The PDK used here is ASAP7 with modified .lib files: the timing, capacitance and power values were changed, while the .lef, .gds and wire RC files are unchanged. All results below are for the modified .lib, and differ from what the original PDK gives.

`config.mk`:
```
export PLATFORM = asap7
export DESIGN_NAME = psqwm
export DESIGN_NICKNAME = d
export VERILOG_FILES = /design/src/rtl/psqwm.sv
export SDC_FILE = /design/constraint.sdc
export NUM_CORES = 1
export LEC_CHECK = 0
export BUFFER_PORTS_ARGS = -buffer_cell BUFx2_ASAP7_75t_R
export CAP_MARGIN = 20
export CORE_ASPECT_RATIO = 1.75
export CORE_UTILIZATION = 39
export CORNER = WC
export DETAILED_ROUTE_END_ITERATION = 6
export GPL_TIMING_DRIVEN = 1
export PLACE_DENSITY_LB_ADDON = 0.3
export SLEW_MARGIN = 20
export SYNTH_ARGS = -nofsm -noshare
export SYNTH_HDL_FRONTEND = slang
export SYNTH_SLANG_ARGS = --single-unit
export WC_NLDM_LIB_FILES = /design/modified/asap7sc7p5t_AO_RVT_SS_nldm_211120.lib /design/modified/asap7sc7p5t_INVBUF_RVT_SS_nldm_220122.lib /design/modified/asap7sc7p5t_OA_RVT_SS_nldm_211120.lib /design/modified/asap7sc7p5t_SIMPLE_RVT_SS_nldm_211120.lib /design/modified/asap7sc7p5t_SEQ_RVT_SS_nldm_220123.lib
```
`constraint.sdc`:
```
# times in ps, capacitances in fF
create_clock -name clk -period 390 [get_ports clk]
set_clock_uncertainty 15 [all_clocks]
set_input_delay 78 -clock clk [delete_from_list [all_inputs] [get_ports clk]]
set_output_delay 78 -clock clk [all_outputs]
set_load 2 [all_outputs]
```
`src/rtl/psqwm.sv`:
```
`timescale 1ns/1ps
// ---------------------------------------------------------------------------
// psqwm : programmable square-wave meter
//
// Measures the high and low durations of an external square wave in 100 ns
// units and reports them once per complete period (high phase followed by
// low phase, closed by the next rising edge).
//
// Ports
//   clk    in   system clock, rising edge
//   rst    in   synchronous reset, active-low
//   en     in   measurement enable; dropping it returns the meter to IDLE
//   sq_in  in   asynchronous square-wave input
//   m_out  out  high duration of the last complete period, in units
//   n_out  out  low duration of the last complete period, in units
//   valid  out  one-cycle strobe, m_out/n_out/err update in the same cycle
//   err    out  last period was non-integral, zero-length or overflowed
//   busy   out  meter is in the HIGH or LOW state
// ---------------------------------------------------------------------------
module psqwm #(
    parameter int T      = 20,
    parameter int M_BITS = 4,
    parameter int N_BITS = 4,
    parameter int U_BITS = 6
) (
    input  logic              clk,
    input  logic              rst,
    input  logic              en,
    input  logic              sq_in,
    output logic [M_BITS-1:0] m_out,
    output logic [N_BITS-1:0] n_out,
    output logic              valid,
    output logic              err,
    output logic              busy
);

    localparam int TICKS  = 100 / T;
    localparam int P_BITS = $clog2(TICKS);

    localparam logic [P_BITS-1:0] P_LAST  = P_BITS'(TICKS - 1);
    localparam logic [P_BITS-1:0] P_ONE   = P_BITS'(1);
    localparam logic [U_BITS-1:0] U_MAX   = {U_BITS{1'b1}};
    localparam logic [U_BITS-1:0] M_LIMIT = U_BITS'((1 << M_BITS) - 1);
    localparam logic [U_BITS-1:0] N_LIMIT = U_BITS'((1 << N_BITS) - 1);

    typedef enum logic [1:0] {
        IDLE,
        ARM,
        HIGH,
        LOW
    } state_t;

    state_t            state;
    logic              s1, s2, s3;
    logic              rise, fall;
    logic [P_BITS-1:0] presc;
    logic [U_BITS-1:0] unit;
    logic [U_BITS-1:0] m_meas;
    logic              m_bad;

    // A phase is bad when it does not end on a unit boundary, is shorter
    // than one unit, or does not fit in the output field.
    function automatic logic phase_bad(input logic [U_BITS-1:0] u,
                                       input logic [P_BITS-1:0] p,
                                       input logic [U_BITS-1:0] limit);
        return (p != '0) || (u == '0) || (u > limit);
    endfunction

    // Two-flop synchronizer (s1, s2) plus a history flop (s3) for edge
    // detection on the synchronized input.
    always_ff @(posedge clk) begin
        if (!rst) begin
            s1 <= 1'b0;
            s2 <= 1'b0;
            s3 <= 1'b0;
        end else begin
            s1 <= sq_in;
            s2 <= s1;
            s3 <= s2;
        end
    end

    assign rise = s2 & ~s3;
    assign fall = ~s2 & s3;

    // Duration counter: the prescaler divides the clock down to 100 ns
    // units and the unit counter counts whole units, saturating. The edge
    // cycle itself is the first cycle of the new phase, so the prescaler
    // restarts at 1 rather than 0. At the closing edge the unit counter is
    // floor(D/TICKS) and a non-zero prescaler is the remainder.
    always_ff @(posedge clk) begin
        if (!rst || state == IDLE) begin
            presc <= '0;
            unit  <= '0;
        end else if (rise || fall) begin
            presc <= P_ONE;
            unit  <= '0;
        end else if (presc == P_LAST) begin
            presc <= '0;
            if (unit != U_MAX) begin
                unit <= unit + U_BITS'(1);
            end
        end else begin
            presc <= presc + P_ONE;
        end
    end

    // Measurement FSM with registered outputs. ARM waits for a rising edge
    // so that a partial period seen at enable time is never reported. The
    // high phase is latched on the fall; the report is produced on the rise
    // that closes the low phase, which is also the start of the next period.
    always_ff @(posedge clk) begin
        if (!rst) begin
            state  <= IDLE;
            m_out  <= '0;
            n_out  <= '0;
            valid  <= 1'b0;
            err    <= 1'b0;
            busy   <= 1'b0;
            m_meas <= '0;
            m_bad  <= 1'b0;
        end else begin
            valid <= 1'b0;
            if (!en) begin
                state <= IDLE;
                busy  <= 1'b0;
            end else begin
                case (state)
                    IDLE: begin
                        state <= ARM;
                        busy  <= 1'b0;
                    end
                    ARM: begin
                        if (rise) begin
                            state <= HIGH;
                            busy  <= 1'b1;
                        end
                    end
                    HIGH: begin
                        if (fall) begin
                            m_meas <= unit;
                            m_bad  <= phase_bad(unit, presc, M_LIMIT);
                            state  <= LOW;
                        end
                    end
                    LOW: begin
                        if (rise) begin
                            m_out <= (m_meas > M_LIMIT) ? {M_BITS{1'b1}}
                                                        : m_meas[M_BITS-1:0];
                            n_out <= (unit > N_LIMIT) ? {N_BITS{1'b1}}
                                                      : unit[N_BITS-1:0];
                            err   <= m_bad | phase_bad(unit, presc, N_LIMIT);
                            valid <= 1'b1;
                            state <= HIGH;
                        end
                    end
                    default: begin
                        state <= IDLE;
                        busy  <= 1'b0;
                    end
                endcase
            end
        end
    end

endmodule

```
`asap7_excerpts/config.mk`:
```
# Some lines of asap7/config.mk
# The design's config.mk overrides what is set with ?=.
export DONT_USE_CELLS          = *x1p*_ASAP7* *xp*_ASAP7*
export DONT_USE_CELLS          += SDF* ICG*
export PLACE_DENSITY ?= 0.60
export MIN_ROUTING_LAYER       ?= M2
export MIN_CLK_ROUTING_LAYER   ?= M4
export MAX_ROUTING_LAYER       ?= M7
```
`asap7_excerpts/tech.lef`:
```
# Some lines of asap7/lef/asap7_tech_1x_201209.lef
LAYER M1
  TYPE ROUTING ;
  DIRECTION VERTICAL ;
  PITCH 0.036 ;
  WIDTH 0.018 ;
END M1
LAYER M2
  TYPE ROUTING ;
  DIRECTION HORIZONTAL ;
  WIDTH 0.018 ;
  PITCH 0.045 0.036 ;
END M2
LAYER M3
  TYPE ROUTING ;
  DIRECTION VERTICAL ;
  PITCH 0.036 ;
  WIDTH 0.018 ;
END M3
LAYER M4
  TYPE ROUTING ;
  DIRECTION HORIZONTAL ;
  PITCH 0.048 ;
  WIDTH 0.024 ;
END M4
LAYER M5
  TYPE ROUTING ;
  DIRECTION VERTICAL ;
  PITCH 0.048 ;
  WIDTH 0.024 ;
END M5
LAYER M6
  TYPE ROUTING ;
  DIRECTION HORIZONTAL ;
  PITCH 0.064 ;
  WIDTH 0.032 ;
END M6
LAYER M7
  TYPE ROUTING ;
  DIRECTION VERTICAL ;
  PITCH 0.064 ;
  WIDTH 0.032 ;
  TYPE ROUTING ;
  DIRECTION VERTICAL ;
END M7
# Some lines of asap7/lef/asap7sc7p5t_28_R_1x_220121a.lef
SITE asap7sc7p5t
  CLASS CORE ;
  SIZE 0.054 BY 0.270 ;
END asap7sc7p5t
```
`asap7_excerpts/setRC.tcl`:
```
# Some lines of asap7/setRC.tcl
# Resistance in kohm and capacitance in fF, per um of wire. Final timing uses extracted values instead.
set_layer_rc -layer M2 -resistance 4.62311E-02 -capacitance 1.84542E-01
set_layer_rc -layer M3 -resistance 3.63251E-02 -capacitance 1.53955E-01
set_layer_rc -layer M4 -resistance 2.03083E-02 -capacitance 1.89434E-01
set_layer_rc -layer M5 -resistance 1.93005E-02 -capacitance 1.71593E-01
set_layer_rc -layer M6 -resistance 1.18619E-02 -capacitance 1.76146E-01
set_layer_rc -layer M7 -resistance 1.25311E-02 -capacitance 1.47030E-01
set_wire_rc -signal -resistance 3.23151E-02 -capacitance 1.73323E-01
set_wire_rc -clock -resistance 5.13971E-02 -capacitance 1.44549E-01
```
`asap7_excerpts/modified/cells.lib`:
```
/* modified .lib: these are not the original PDK's values */
/* Excerpt of the modified library that the flow read. Cells: for some kinds of gate, the type with
   the most total area after synthesis of run 1. Some cells of the worst setup path after layout of
   run 1 are included. Delay tables are given for some arcs of that path, cut to the rows and
   columns near its slews and loads. Where several tables fit an arc's edges, the slowest sets its
   delay; tables that set no delay on this path are left out. The other tables are samples, cut to
   their first index points. All files have the units and conditions of the first. Everything else
   is left out. */
/* /design/modified/asap7sc7p5t_AO_RVT_SS_nldm_211120.lib (modified) */
library (asap7sc7p5t_AO_RVT_SS_nldm_211120) {
  delay_model : table_lookup;
  capacitive_load_unit (1,ff);
  leakage_power_unit : "1pW";
  time_unit : "1ps";
  voltage_unit : "1V";
  input_threshold_pct_fall : 50;
  input_threshold_pct_rise : 50;
  nom_voltage : 0.63;
  output_threshold_pct_fall : 50;
  output_threshold_pct_rise : 50;
  slew_lower_threshold_pct_fall : 10;
  slew_lower_threshold_pct_rise : 10;
  slew_upper_threshold_pct_fall : 90;
  slew_upper_threshold_pct_rise : 90;
  lu_table_template (delay_template_7x7_x1) {
    variable_1 : input_net_transition;
    variable_2 : total_output_net_capacitance;
  }
  cell (AO21x1_ASAP7_75t_R) {
    area : 0.08748;
    leakage_power () {
      value : 765.874;
    }
    pin (Y) {
      direction : output;
      function : "(A1 * A2) + (B)";
      timing () {
        related_pin : "A1";
        timing_sense : positive_unate;
        timing_type : combinational;
        cell_rise (delay_template_7x7_x1) {
          index_1 ("5, 10");
          index_2 ("0.72, 1.44, 2.88");
          values ( \
            "25.7569, 31.2378, 41.3358", \
            "27.075, 32.5591, 42.6556" \
          );
        }
      }
    }
    pin (A1) {
      direction : input;
      capacitance : 0.442475;
    }
    pin (A2) {
      direction : input;
      capacitance : 0.454297;
    }
    pin (B) {
      direction : input;
      capacitance : 0.455061;
    }
  }
}
/* /design/modified/asap7sc7p5t_INVBUF_RVT_SS_nldm_220122.lib (modified) */
library (asap7sc7p5t_INVBUF_RVT_SS_nldm_211120) {
  lu_table_template (delay_template_7x7_x1) {
    variable_1 : input_net_transition;
    variable_2 : total_output_net_capacitance;
  }
  cell (BUFx3_ASAP7_75t_R) {
    area : 0.08748;
    pin (Y) {
      direction : output;
      function : "A";
      timing () {
        related_pin : "A";
        timing_sense : positive_unate;
        timing_type : combinational;
        cell_fall (delay_template_7x7_x1) {
          index_1 ("20, 40, 80, 160");
          index_2 ("1.44, 2.88, 5.76");
          values ( \
            "26.7769, 29.7939, 34.8261", \
            "32.9649, 35.9589, 41.01", \
            "42.3942, 45.6753, 50.9476", \
            "54.7608, 58.3154, 64.0936" \
          );
        }
      }
    }
    pin (A) {
      direction : input;
      capacitance : 0.517182;
    }
  }
  cell (BUFx6f_ASAP7_75t_R) {
    area : 0.1458;
    leakage_power () {
      value : 3281.47;
    }
    pin (Y) {
      direction : output;
      function : "A";
    }
    pin (A) {
      direction : input;
      capacitance : 0.984931;
    }
  }
  cell (INVx1_ASAP7_75t_R) {
    area : 0.04374;
    leakage_power () {
      value : 367.722;
    }
    pin (Y) {
      direction : output;
      function : "!A";
      timing () {
        related_pin : "A";
        timing_sense : negative_unate;
        timing_type : combinational;
        cell_fall (delay_template_7x7_x1) {
          index_1 ("20, 40, 80");
          index_2 ("0.72, 1.44, 2.88");
          values ( \
            "15.0531, 19.5074, 27.4123", \
            "20.2981, 26.5929, 36.0743", \
            "27.3738, 36.448, 49.7514" \
          );
        }
      }
    }
    pin (A) {
      direction : input;
      capacitance : 0.434075;
    }
  }
}
/* /design/modified/asap7sc7p5t_OA_RVT_SS_nldm_211120.lib (modified) */
library (asap7sc7p5t_OA_RVT_SS_nldm_211120) {
  lu_table_template (delay_template_7x7_x1) {
    variable_1 : input_net_transition;
    variable_2 : total_output_net_capacitance;
  }
  power_lut_template (power_template_7x7_x1) {
    variable_1 : input_transition_time;
    variable_2 : total_output_net_capacitance;
  }
  cell (OA211x2_ASAP7_75t_R) {
    area : 0.11664;
    leakage_power () {
      value : 1234.6;
    }
    pin (Y) {
      direction : output;
      function : "(A1 * B * C) + (A2 * B * C)";
      timing () {
        related_pin : "B";
        timing_sense : positive_unate;
        timing_type : combinational;
        when : "(A1 * A2 * C)";
        cell_fall (delay_template_7x7_x1) {
          index_1 ("10, 20");
          index_2 ("1.44, 2.88");
          values ( \
            "54.9126, 61.2001", \
            "58.1472, 64.4321" \
          );
        }
      }
      internal_power () {
        related_pin : "C";
        when : "(!A1 * A2 * B)";
        rise_power (power_template_7x7_x1) {
          index_1 ("5, 10, 20");
          index_2 ("1.44, 2.88");
          values ( \
            "0.105269, 0.108028", \
            "0.104774, 0.107541", \
            "0.103902, 0.106889" \
          );
        }
      }
    }
    pin (A1) {
      direction : input;
      capacitance : 0.389165;
    }
    pin (A2) {
      direction : input;
      capacitance : 0.414007;
    }
    pin (B) {
      direction : input;
      capacitance : 0.31385;
    }
    pin (C) {
      direction : input;
      capacitance : 0.322634;
    }
  }
}
/* /design/modified/asap7sc7p5t_SIMPLE_RVT_SS_nldm_211120.lib (modified) */
library (asap7sc7p5t_SIMPLE_RVT_SS_nldm_211120) {
  lu_table_template (delay_template_7x7_x1) {
    variable_1 : input_net_transition;
    variable_2 : total_output_net_capacitance;
  }
  power_lut_template (power_template_7x7_x1) {
    variable_1 : input_transition_time;
    variable_2 : total_output_net_capacitance;
  }
  cell (AND3x1_ASAP7_75t_R) {
    area : 0.08748;
    leakage_power () {
      value : 1191.16;
    }
    pin (Y) {
      direction : output;
      function : "(A * B * C)";
      timing () {
        related_pin : "A";
        timing_sense : positive_unate;
        timing_type : combinational;
        cell_rise (delay_template_7x7_x1) {
          index_1 ("5, 10, 20");
          index_2 ("0.72, 1.44, 2.88");
          values ( \
            "38.512, 45.5179, 57.672", \
            "39.9657, 46.9303, 59.1192", \
            "43.2979, 50.283, 62.4633" \
          );
        }
      }
    }
    pin (A) {
      direction : input;
      capacitance : 0.537695;
    }
    pin (B) {
      direction : input;
      capacitance : 0.50091;
    }
    pin (C) {
      direction : input;
      capacitance : 0.500136;
    }
  }
  cell (NAND2x1_ASAP7_75t_R) {
    area : 0.08748;
    leakage_power () {
      value : 591.542;
    }
    pin (Y) {
      direction : output;
      function : "(!A) + (!B)";
      timing () {
        related_pin : "A";
        timing_sense : negative_unate;
        timing_type : combinational;
        cell_rise (delay_template_7x7_x1) {
          index_1 ("5, 10");
          index_2 ("0.72, 1.44, 2.88");
          values ( \
            "24.6068, 32.4093, 47.6855", \
            "27.3097, 35.1791, 50.5188" \
          );
        }
      }
      internal_power () {
        related_pin : "B";
        rise_power (power_template_7x7_x1) {
          index_1 ("5, 10, 20");
          index_2 ("0.72, 1.44");
          values ( \
            "0.161027, 0.166064", \
            "0.154414, 0.160721", \
            "0.149278, 0.15268" \
          );
        }
      }
    }
    pin (A) {
      direction : input;
      capacitance : 0.721421;
    }
    pin (B) {
      direction : input;
      capacitance : 0.721066;
    }
  }
  cell (NOR2x1_ASAP7_75t_R) {
    area : 0.08748;
    leakage_power () {
      value : 852.094;
    }
    pin (Y) {
      direction : output;
      function : "(!A * !B)";
      timing () {
        related_pin : "A";
        timing_sense : negative_unate;
        timing_type : combinational;
        cell_rise (delay_template_7x7_x1) {
          index_1 ("5, 10, 20");
          index_2 ("0.72, 1.44, 2.88");
          values ( \
            "16.3153, 21.7559, 32.5184", \
            "18.2249, 23.7058, 34.5125", \
            "21.5306, 27.0525, 37.925" \
          );
        }
      }
    }
    pin (A) {
      direction : input;
      capacitance : 0.864989;
    }
    pin (B) {
      direction : input;
      capacitance : 0.879202;
    }
  }
  cell (OR2x2_ASAP7_75t_R) {
    area : 0.08748;
    pin (Y) {
      direction : output;
      function : "(A) + (B)";
      timing () {
        related_pin : "A";
        timing_sense : positive_unate;
        timing_type : combinational;
        cell_fall (delay_template_7x7_x1) {
          index_1 ("10, 20");
          index_2 ("1.44, 2.88, 5.76");
          values ( \
            "38.3363, 43.785, 52.7509", \
            "40.9883, 46.4352, 55.3922" \
          );
        }
      }
    }
    pin (A) {
      direction : input;
      capacitance : 0.321663;
    }
    pin (B) {
      direction : input;
      capacitance : 0.331038;
    }
  }
  cell (OR3x1_ASAP7_75t_R) {
    area : 0.08748;
    leakage_power () {
      value : 985.427;
    }
    pin (Y) {
      direction : output;
      function : "(A) + (B) + (C)";
    }
    pin (A) {
      direction : input;
      capacitance : 0.373442;
    }
    pin (B) {
      direction : input;
      capacitance : 0.347414;
    }
    pin (C) {
      direction : input;
      capacitance : 0.347768;
    }
  }
  cell (XNOR2x2_ASAP7_75t_R) {
    area : 0.16038;
    leakage_power () {
      value : 3148.76;
    }
    pin (Y) {
      direction : output;
      function : "(A * B) + (!A * !B)";
      timing () {
        related_pin : "A";
        timing_sense : positive_unate;
        timing_type : combinational;
        when : "B";
        cell_rise (delay_template_7x7_x1) {
          index_1 ("5, 10");
          index_2 ("1.44, 2.88");
          values ( \
            "29.6478, 35.1193", \
            "30.8782, 36.3517" \
          );
        }
      }
    }
    pin (A) {
      direction : input;
      capacitance : 0.61349;
    }
    pin (B) {
      direction : input;
      capacitance : 0.583978;
    }
  }
}
/* /design/modified/asap7sc7p5t_SEQ_RVT_SS_nldm_220123.lib (modified) */
library (asap7sc7p5t_SEQ_RVT_SS_nldm_220123) {
  lu_table_template (delay_template_7x7) {
    variable_1 : input_net_transition;
    variable_2 : total_output_net_capacitance;
  }
  power_lut_template (passive_power_template_7x1) {
    variable_1 : input_transition_time;
  }
  cell (DFFHQNx1_ASAP7_75t_R) {
    area : 0.2916;
    leakage_power () {
      value : 2927.86;
    }
    pin (QN) {
      direction : output;
      function : "IQN";
      timing () {
        related_pin : "CLK";
        timing_sense : non_unate;
        timing_type : rising_edge;
        cell_rise (delay_template_7x7) {
          index_1 ("10, 20, 40");
          index_2 ("1.44, 2.88");
          values ( \
            "103.404, 119.928", \
            "108.256, 124.773", \
            "117.229, 133.746" \
          );
        }
      }
    }
    pin (CLK) {
      direction : input;
      capacitance : 0.361777;
      internal_power () {
        when : "(!D * !QN)";
        fall_power (passive_power_template_7x1) {
          index_1 ("5, 10, 20");
          values ( \
            "0.365555, 0.363851, 0.360533" \
          );
        }
      }
    }
    pin (D) {
      direction : input;
      capacitance : 0.425028;
    }
    ff (IQN,IQNN) {
      clocked_on : "CLK";
      next_state : "!D";
    }
  }
}
```
Results with the modified .lib:
# The excerpt's cells in the synthesized netlist of run 1

Instances and area:

| cell type        | number | area of all instances (µm²) |
|---|---|---|
| DFFHQNx1         | 32     | 9.331 |
| OA211x2          | 21     | 2.449 |
| NAND2x1          | 18     | 1.575 |
| INVx1            | 25     | 1.094 |
| BUFx6f           | 6      | 0.875 |
| BUFx3            | 9      | 0.787 |
| OR3x1            | 9      | 0.787 |
| AND3x1           | 7      | 0.612 |
| OR2x2            | 5      | 0.437 |
| NOR2x1           | 2      | 0.175 |
| XNOR2x2          | 1      | 0.160 |
| AO21x1           | 1      | 0.087 |
| other types (11) | 35     | 3.222 |
| total            | 171    | 21.593 |

# Slew, load and delay along the final worst setup path of run 1

With extracted wires. A load is pins plus wire; the timer also models wire resistance, so a delay can differ from the table's value at that load.

Path kind: flip-flop to flip-flop
Clock arrival at the launching flip-flop: 60.4 ps

Arc by arc:

| cell type | pins    | transitions | input wire delay (ps) | input transition (ps) | fanout | load capacitance (fF) | cell delay (ps) | arrival at the output (ps) |
|---|---|---|---|---|---|---|---|---|
| DFFHQNx1  | CLK->QN | rise->rise  | 0.0                   | 32.8                  | 3      | 1.55                  | 115.3           | 175.7 |
| INVx1     | A->Y    | rise->fall  | 0.1                   | 53.3                  | 2      | 0.96                  | 25.0            | 200.8 |
| OR5x1     | A->Y    | fall->fall  | 0.0                   | 25.7                  | 7      | 4.43                  | 93.0            | 293.9 |
| BUFx3     | A->Y    | fall->fall  | 1.2                   | 70.7                  | 4      | 1.67                  | 40.7            | 335.8 |
| OR2x2     | A->Y    | fall->fall  | 0.1                   | 14.0                  | 1      | 0.47                  | 35.7            | 371.6 |
| OA211x2   | B->Y    | fall->fall  | 0.0                   | 13.3                  | 1      | 0.60                  | 52.3            | 423.9 |

Arrival: 424.0 ps
Data required time: 432.2 ps
Setup slack: 8.2 ps

Results with the modified .lib:
==> metrics.txt, run 1 <==
outcome finished, final reports clean; DR DRC count 0; Clock Power Share 0.339; Warnings, synthesis 1; I/O pin total 15; footprint of the multi-input gates 8.59 µm²; RSZ-0062 raised after global routing true; die footprint 90.3 µm²; slew at the pin with the worst max-slew slack 75.3 ps; DP Worst Slack 5.94 ps; total grt overflow 0; Power Total 103 µW; net switching power 23.5 µW; largest net degree at the start of global routing 25; Nets 193; Rows 36; I/O Buffers 14; Max Cap Viol 0; GRT Total Usage 0.0493; count of final max-slew check failures 0; Initial Utilization 0.399; Slew headroom 0.765; CTS tree built; vias per cell 5.27; Synth top area share 0.432; post-route ant nets 0; Pwr Density 4120 nW/µm²; Switching Share 0.228; vias in the first global route 1370; cell taking the most area after synthesis DFFHQNx1; overall die height 11.8 µm; M4 WL post-DR 17 µm; reg-to-reg startpoint s3; crit path launch s3; clk root buf BUFx2; most frequent cell after synthesis DFFHQNx1; flops & latches, synth 32; Synth Flop Type DFFHQNx1; diode count 0; Final setup viols 0; Skew-Pair Late Insertion Delay 62 ps; internal power 79.3 µW; WL M2 114 µm; Reg area 9.33 µm²; DRT Pass-1 Iters 2; setup TNS 0 ps; Num CTS Buffers 5; CP max FO 7; Max Clock Freq 2620 MHz; Leak 243 nW; worst vdd ir 1.98 mV; routability congestion estimate from global placement 0.485; Post-CTS Resized 0; Async SR Flop Fraction 0; Layout fillers 284; syn_area_per_cell 0.126 µm²; Crit Path Class register to register; Clock Tree Buf Depth 2; core footprint 54.1 µm²; final hold violations 0; CP required 432 ps; Die X 7.62 µm; sequential power share 0.608; synth cell count leaders DFFHQNx1 (32), INVx1 (25), OA211x2 (21), NAND2x1 (18), BUFx2 (11); via count 1380; first-pass GRT wire length 569 µm; HP Start sq_in; final HPWL from detailed placement 265 µm; Area contributors post-synth DFFHQNx1 (43%), OA211x2 (11%), NAND2x1 (7.3%); Distinct cells, synth 23; initial DRC count 18; Worst EP arrival 424 ps; H-tree depth 2; average wire per standard cell 1.32 µm; clk slew on worst S/H paths 33 ps; TritonCTS sink count 32; Routed WL 345 µm; HP Class primary input to register; Mapped Area 21.6 µm²; Syn Inst Count 171; syn_nets 175; crit path capture type register; Comb pwr share 0.053; worst setup margin 8.20 ps; M3 Wirelength 203 µm; Tcrit/Tclk final 0.979; Startpoint Class register; Area Growth Syn to Fin 15.8%; crit path time final 382 ps; fraction of layout cells with a size suffix above 1 0.442; Seq/Total Area, Yosys 0.432
-- cell usage in the layout (no fill, tap or decap), drive strengths merged, types with 3 or more instances in the layout --
cell type / count
BUF: 43
DFFHQN: 32
INV: 29
OA211: 21
NAND2: 18
OR3: 9
AND3: 8
AND2: 6
OR2: 5
OA21: 4
OR4: 3
OAI21: 3
-- path summary, 6_finish.rpt --
check	end	slack, ps	depth (start not counted)
setup / recovery	m_out[2]	8	5
hold / removal	s1	23	2
setup reg to reg	m_out[2]	8	5
hold reg to reg	s2	100	2
-- through the flow --
| stage | hold slack, ps | utilization | area [µm²] | instances |
|---|---|---|---|---|
| floorplan | 72.7 | - | 21.6 | 171 |
| global placement | 96.2 | 0.443 | 23.9 | 249 |
| detailed placement | 96.4 | 0.443 | 23.9 | 249 |
| CTS | 20.6 | 0.456 | 24.7 | 258 |
| global route | 14.5 | 0.463 | 25.0 | 262 |
| finish | 23.0 | 0.463 | 25.0 | 262 |
-- worst max-delay path, cell delays in order (launching register included) --
cell,delay (ps)
DFFHQNx1,115
INVx1,25
OR5x1,93
BUFx3,41
OR2x2,36
OA211x2,52
-- logic make-up (layout without fill, tap and decap cells) --
kind of cell,count (synthesis),after routing,share of synthesized area
AND/OR/NAND/NOR,55,55,0.230
buffers and inverters,53,72,0.170
flip-flops,32,32,0.432
AO/OA/AOI/OAI,29,29,0.153
XOR/XNOR,2,2,0.0149
-- power by group through the flow --
stage | clock network, mW | logic [mW] | registers, mW
3_5_place_dp | 0 | 0.00495 | 0.0651
2_1_floorplan | 0 | 0.00296 | 0.0651
6_report | 0.0350 | 0.00547 | 0.0626
3_3_place_gp | 0 | 0.00489 | 0.0651
5_1_grt | 0.0385 | 0.00582 | 0.0625
4_1_cts | 0.0359 | 0.00502 | 0.0626
-- repair_timing --
| item | CTS | global route |
|---|---|---|
| hold buffers | 0 | 0 |
| setup buffers | 1 | 4 |
| endpoints found under the setup margin | 2 | 16 |
-- registers in the layout (all words and copies together) (netlist names) --
| name | flops |
|---|---|
| unit | 6 |
| valid | 1 |
| n_out | 4 |
| s2 | 1 |
| s1 | 1 |
| err | 1 |
| s3 | 1 |
| m_out | 4 |
| m_meas | 6 |
| m_bad | 1 |
| presc | 3 |
| state | 2 |
| busy | 1 |
-- layer usage --
layer / vias to the layer above / track usage / share of wire
M1: 579 / - / -
M2: 748 / 0.0825 / 0.33
M3: 39 / 0.117 / 0.59
M4: 14 / 0.0169 / 0.049
M5: 0 / 0.0205 / 0.029
M6: 0 / 0 / 0
M7: - / 0 / 0
-- layout make-up --
class | instances | area share
tap | 72 | 0.0840
inverter | 27 | 0.0484
timing repair buffer | 37 | 0.126
multi-input combinational | 86 | 0.343
clock buffer | 6 | 0.0216
sequential | 32 | 0.373
clock inverter | 2 | 0.00350
(Power assumes the default switching activity.)
==> inputs of run 2 (changes only) <==
--- a/config.mk
+++ b/config.mk
@@ -12,7 +12,7 @@
 export CORNER = WC
 export DETAILED_ROUTE_END_ITERATION = 6
 export GPL_TIMING_DRIVEN = 1
-export PLACE_DENSITY_LB_ADDON = 0.3
+export REMOVE_ABC_BUFFERS = 1
 export SLEW_MARGIN = 20
 export SYNTH_ARGS = -nofsm -noshare
 export SYNTH_HDL_FRONTEND = slang
Results with the modified .lib:
==> metrics.txt, run 2 (synthesis results as in run 1) <==
vias per cell 5.12; Max Cap Viol 0; initial DRC count 25; Nets 189; I/O pin total 15; Clock Power Share 0.417; HP Class primary input to register; Reg2Reg Depth 5; net switching power 27.1 µW; vias in the first global route 1359; footprint of the multi-input gates 8.78 µm²; Switching Share 0.234; Reg area 9.33 µm²; crit path time final 386 ps; clk root buf BUFx2; final HPWL from detailed placement 259 µm; sequential power share 0.539; Layout fillers 286; GRT Total Usage 0.0479; slew at the pin with the worst max-slew slack 94.8 ps; number of cells in the design after placement 247; CP required 416 ps; Die X 7.62 µm; CP max FO 13; post-route ant nets 0; routability congestion estimate from global placement 0.485; Clock Tree Buf Depth 2; Max Clock Freq 2590 MHz; count of final max-slew check failures 0; largest net degree at the start of global routing 25; most common cell after layout, fill and taps aside DFFHQNx1; DRT Pass-1 Iters 2; Crit Path Class register to register; worst vdd ir 1.95 mV; Startpoint Class register; outcome finished, final reports clean; I/O Buffers 14; Power Total 116 µW; fin area 25.2 µm²; top flop regs m_meas: 6 flops, unit: 6 flops; die footprint 90.3 µm²; final hold violations 0; Routed WL 330 µm; diode count 0; internal power 88.6 µW; fin cells 258; tightest hold margin 17.6 ps; core footprint 54.1 µm²; setup TNS 0 ps; TritonCTS sink count 32; crit path capture type register; Rows 36; Num CTS Buffers 5; WHS Path Cells 2; CTS tree built; Initial Utilization 0.399; H-tree depth 2; Area Growth Syn to Fin 16.6%; DR DRC count 0; via count 1321; area after detailed placement 23.8 µm²; Pwr Density 4610 nW/µm²; Skew-Pair Late Insertion Delay 64 ps; average wire per standard cell 1.28 µm; overall die height 11.8 µm; Tcrit/Tclk final 0.989; Leak 245 nW; fraction of layout cells with a size suffix above 1 0.457; first-pass GRT wire length 563 µm; most frequent cells in the layout DFFHQNx1 (32), INVx1 (24), OA211x2 (21); clk slew on worst S/H paths 40 ps; RSZ-0062 raised after global routing true; Comb pwr share 0.044; Final setup viols 0; total grt overflow 0; Slew headroom 0.704; Worst EP arrival 411 ps
[run 2: power by group through the flow]
stage | Clock [mW] | Combinational (mW) | Sequential (mW)
final | 0.0484 | 0.00511 | 0.0625
after global routing | 0.0516 | 0.00542 | 0.0625
after CTS | 0.0492 | 0.00489 | 0.0625
after detailed placement | 0 | 0.00487 | 0.0651
after global placement | 0 | 0.00478 | 0.0651
after floorplan | 0 | 0.00233 | 0.0651
[run 2: metal layers]
metal	vias to the layer above	wire, µm	GRT usage	part of all wire
M1	571	-	-	-
M2	707	114	0.0845	0.35
M3	35	189	0.111	0.57
M4	8	18	0.0174	0.055
M5	0	7	0.0174	0.021
M6	0	0	0	0
M7	-	0	0	0
[run 2: critical path, stage by stage, from the launching register on]
cell      delay [ps]
DFFHQNx1         125
BUFx3             38
OR5x1             77
BUFx6f            34
NAND2x1           27
OA211x2           46
[run 2: repair_timing]
| item | in CTS | in global routing |
|---|---|---|
| pin swaps | 0 | 1 |
| setup buffers | 0 | 3 |
| setup endpoints to repair | 16 | 18 |
| hold buffers | 0 | 0 |
| resized for setup | 2 | 3 |
| hold endpoints to repair | 0 | 0 |
[run 2: layout make-up]
| type | instances | area share |
|---|---|---|
| clock inverters | 1 | 0.00347 |
| flip-flops and latches | 32 | 0.371 |
| clock buffers | 7 | 0.0330 |
| well taps | 72 | 0.0834 |
| inverters | 27 | 0.0498 |
| repair buffers | 33 | 0.111 |
| multi-input cells | 86 | 0.349 |
[run 2: final timing paths]
check | start | endpoint | slack, ps
max | state[1] | m_meas[3] | 4
min | sq_in | s1 | 18
min reg2reg | s1 | s2 | 100
max reg2reg | state[1] | m_meas[3] | 4
[run 2: through the flow]
step	utilization	setup WS, ps
detailed placement	0.440	-2.19
finish	0.466	4.39
global route	0.466	-9.65
CTS	0.457	0.921
global placement	0.440	1.46
floorplan	-	-20.6
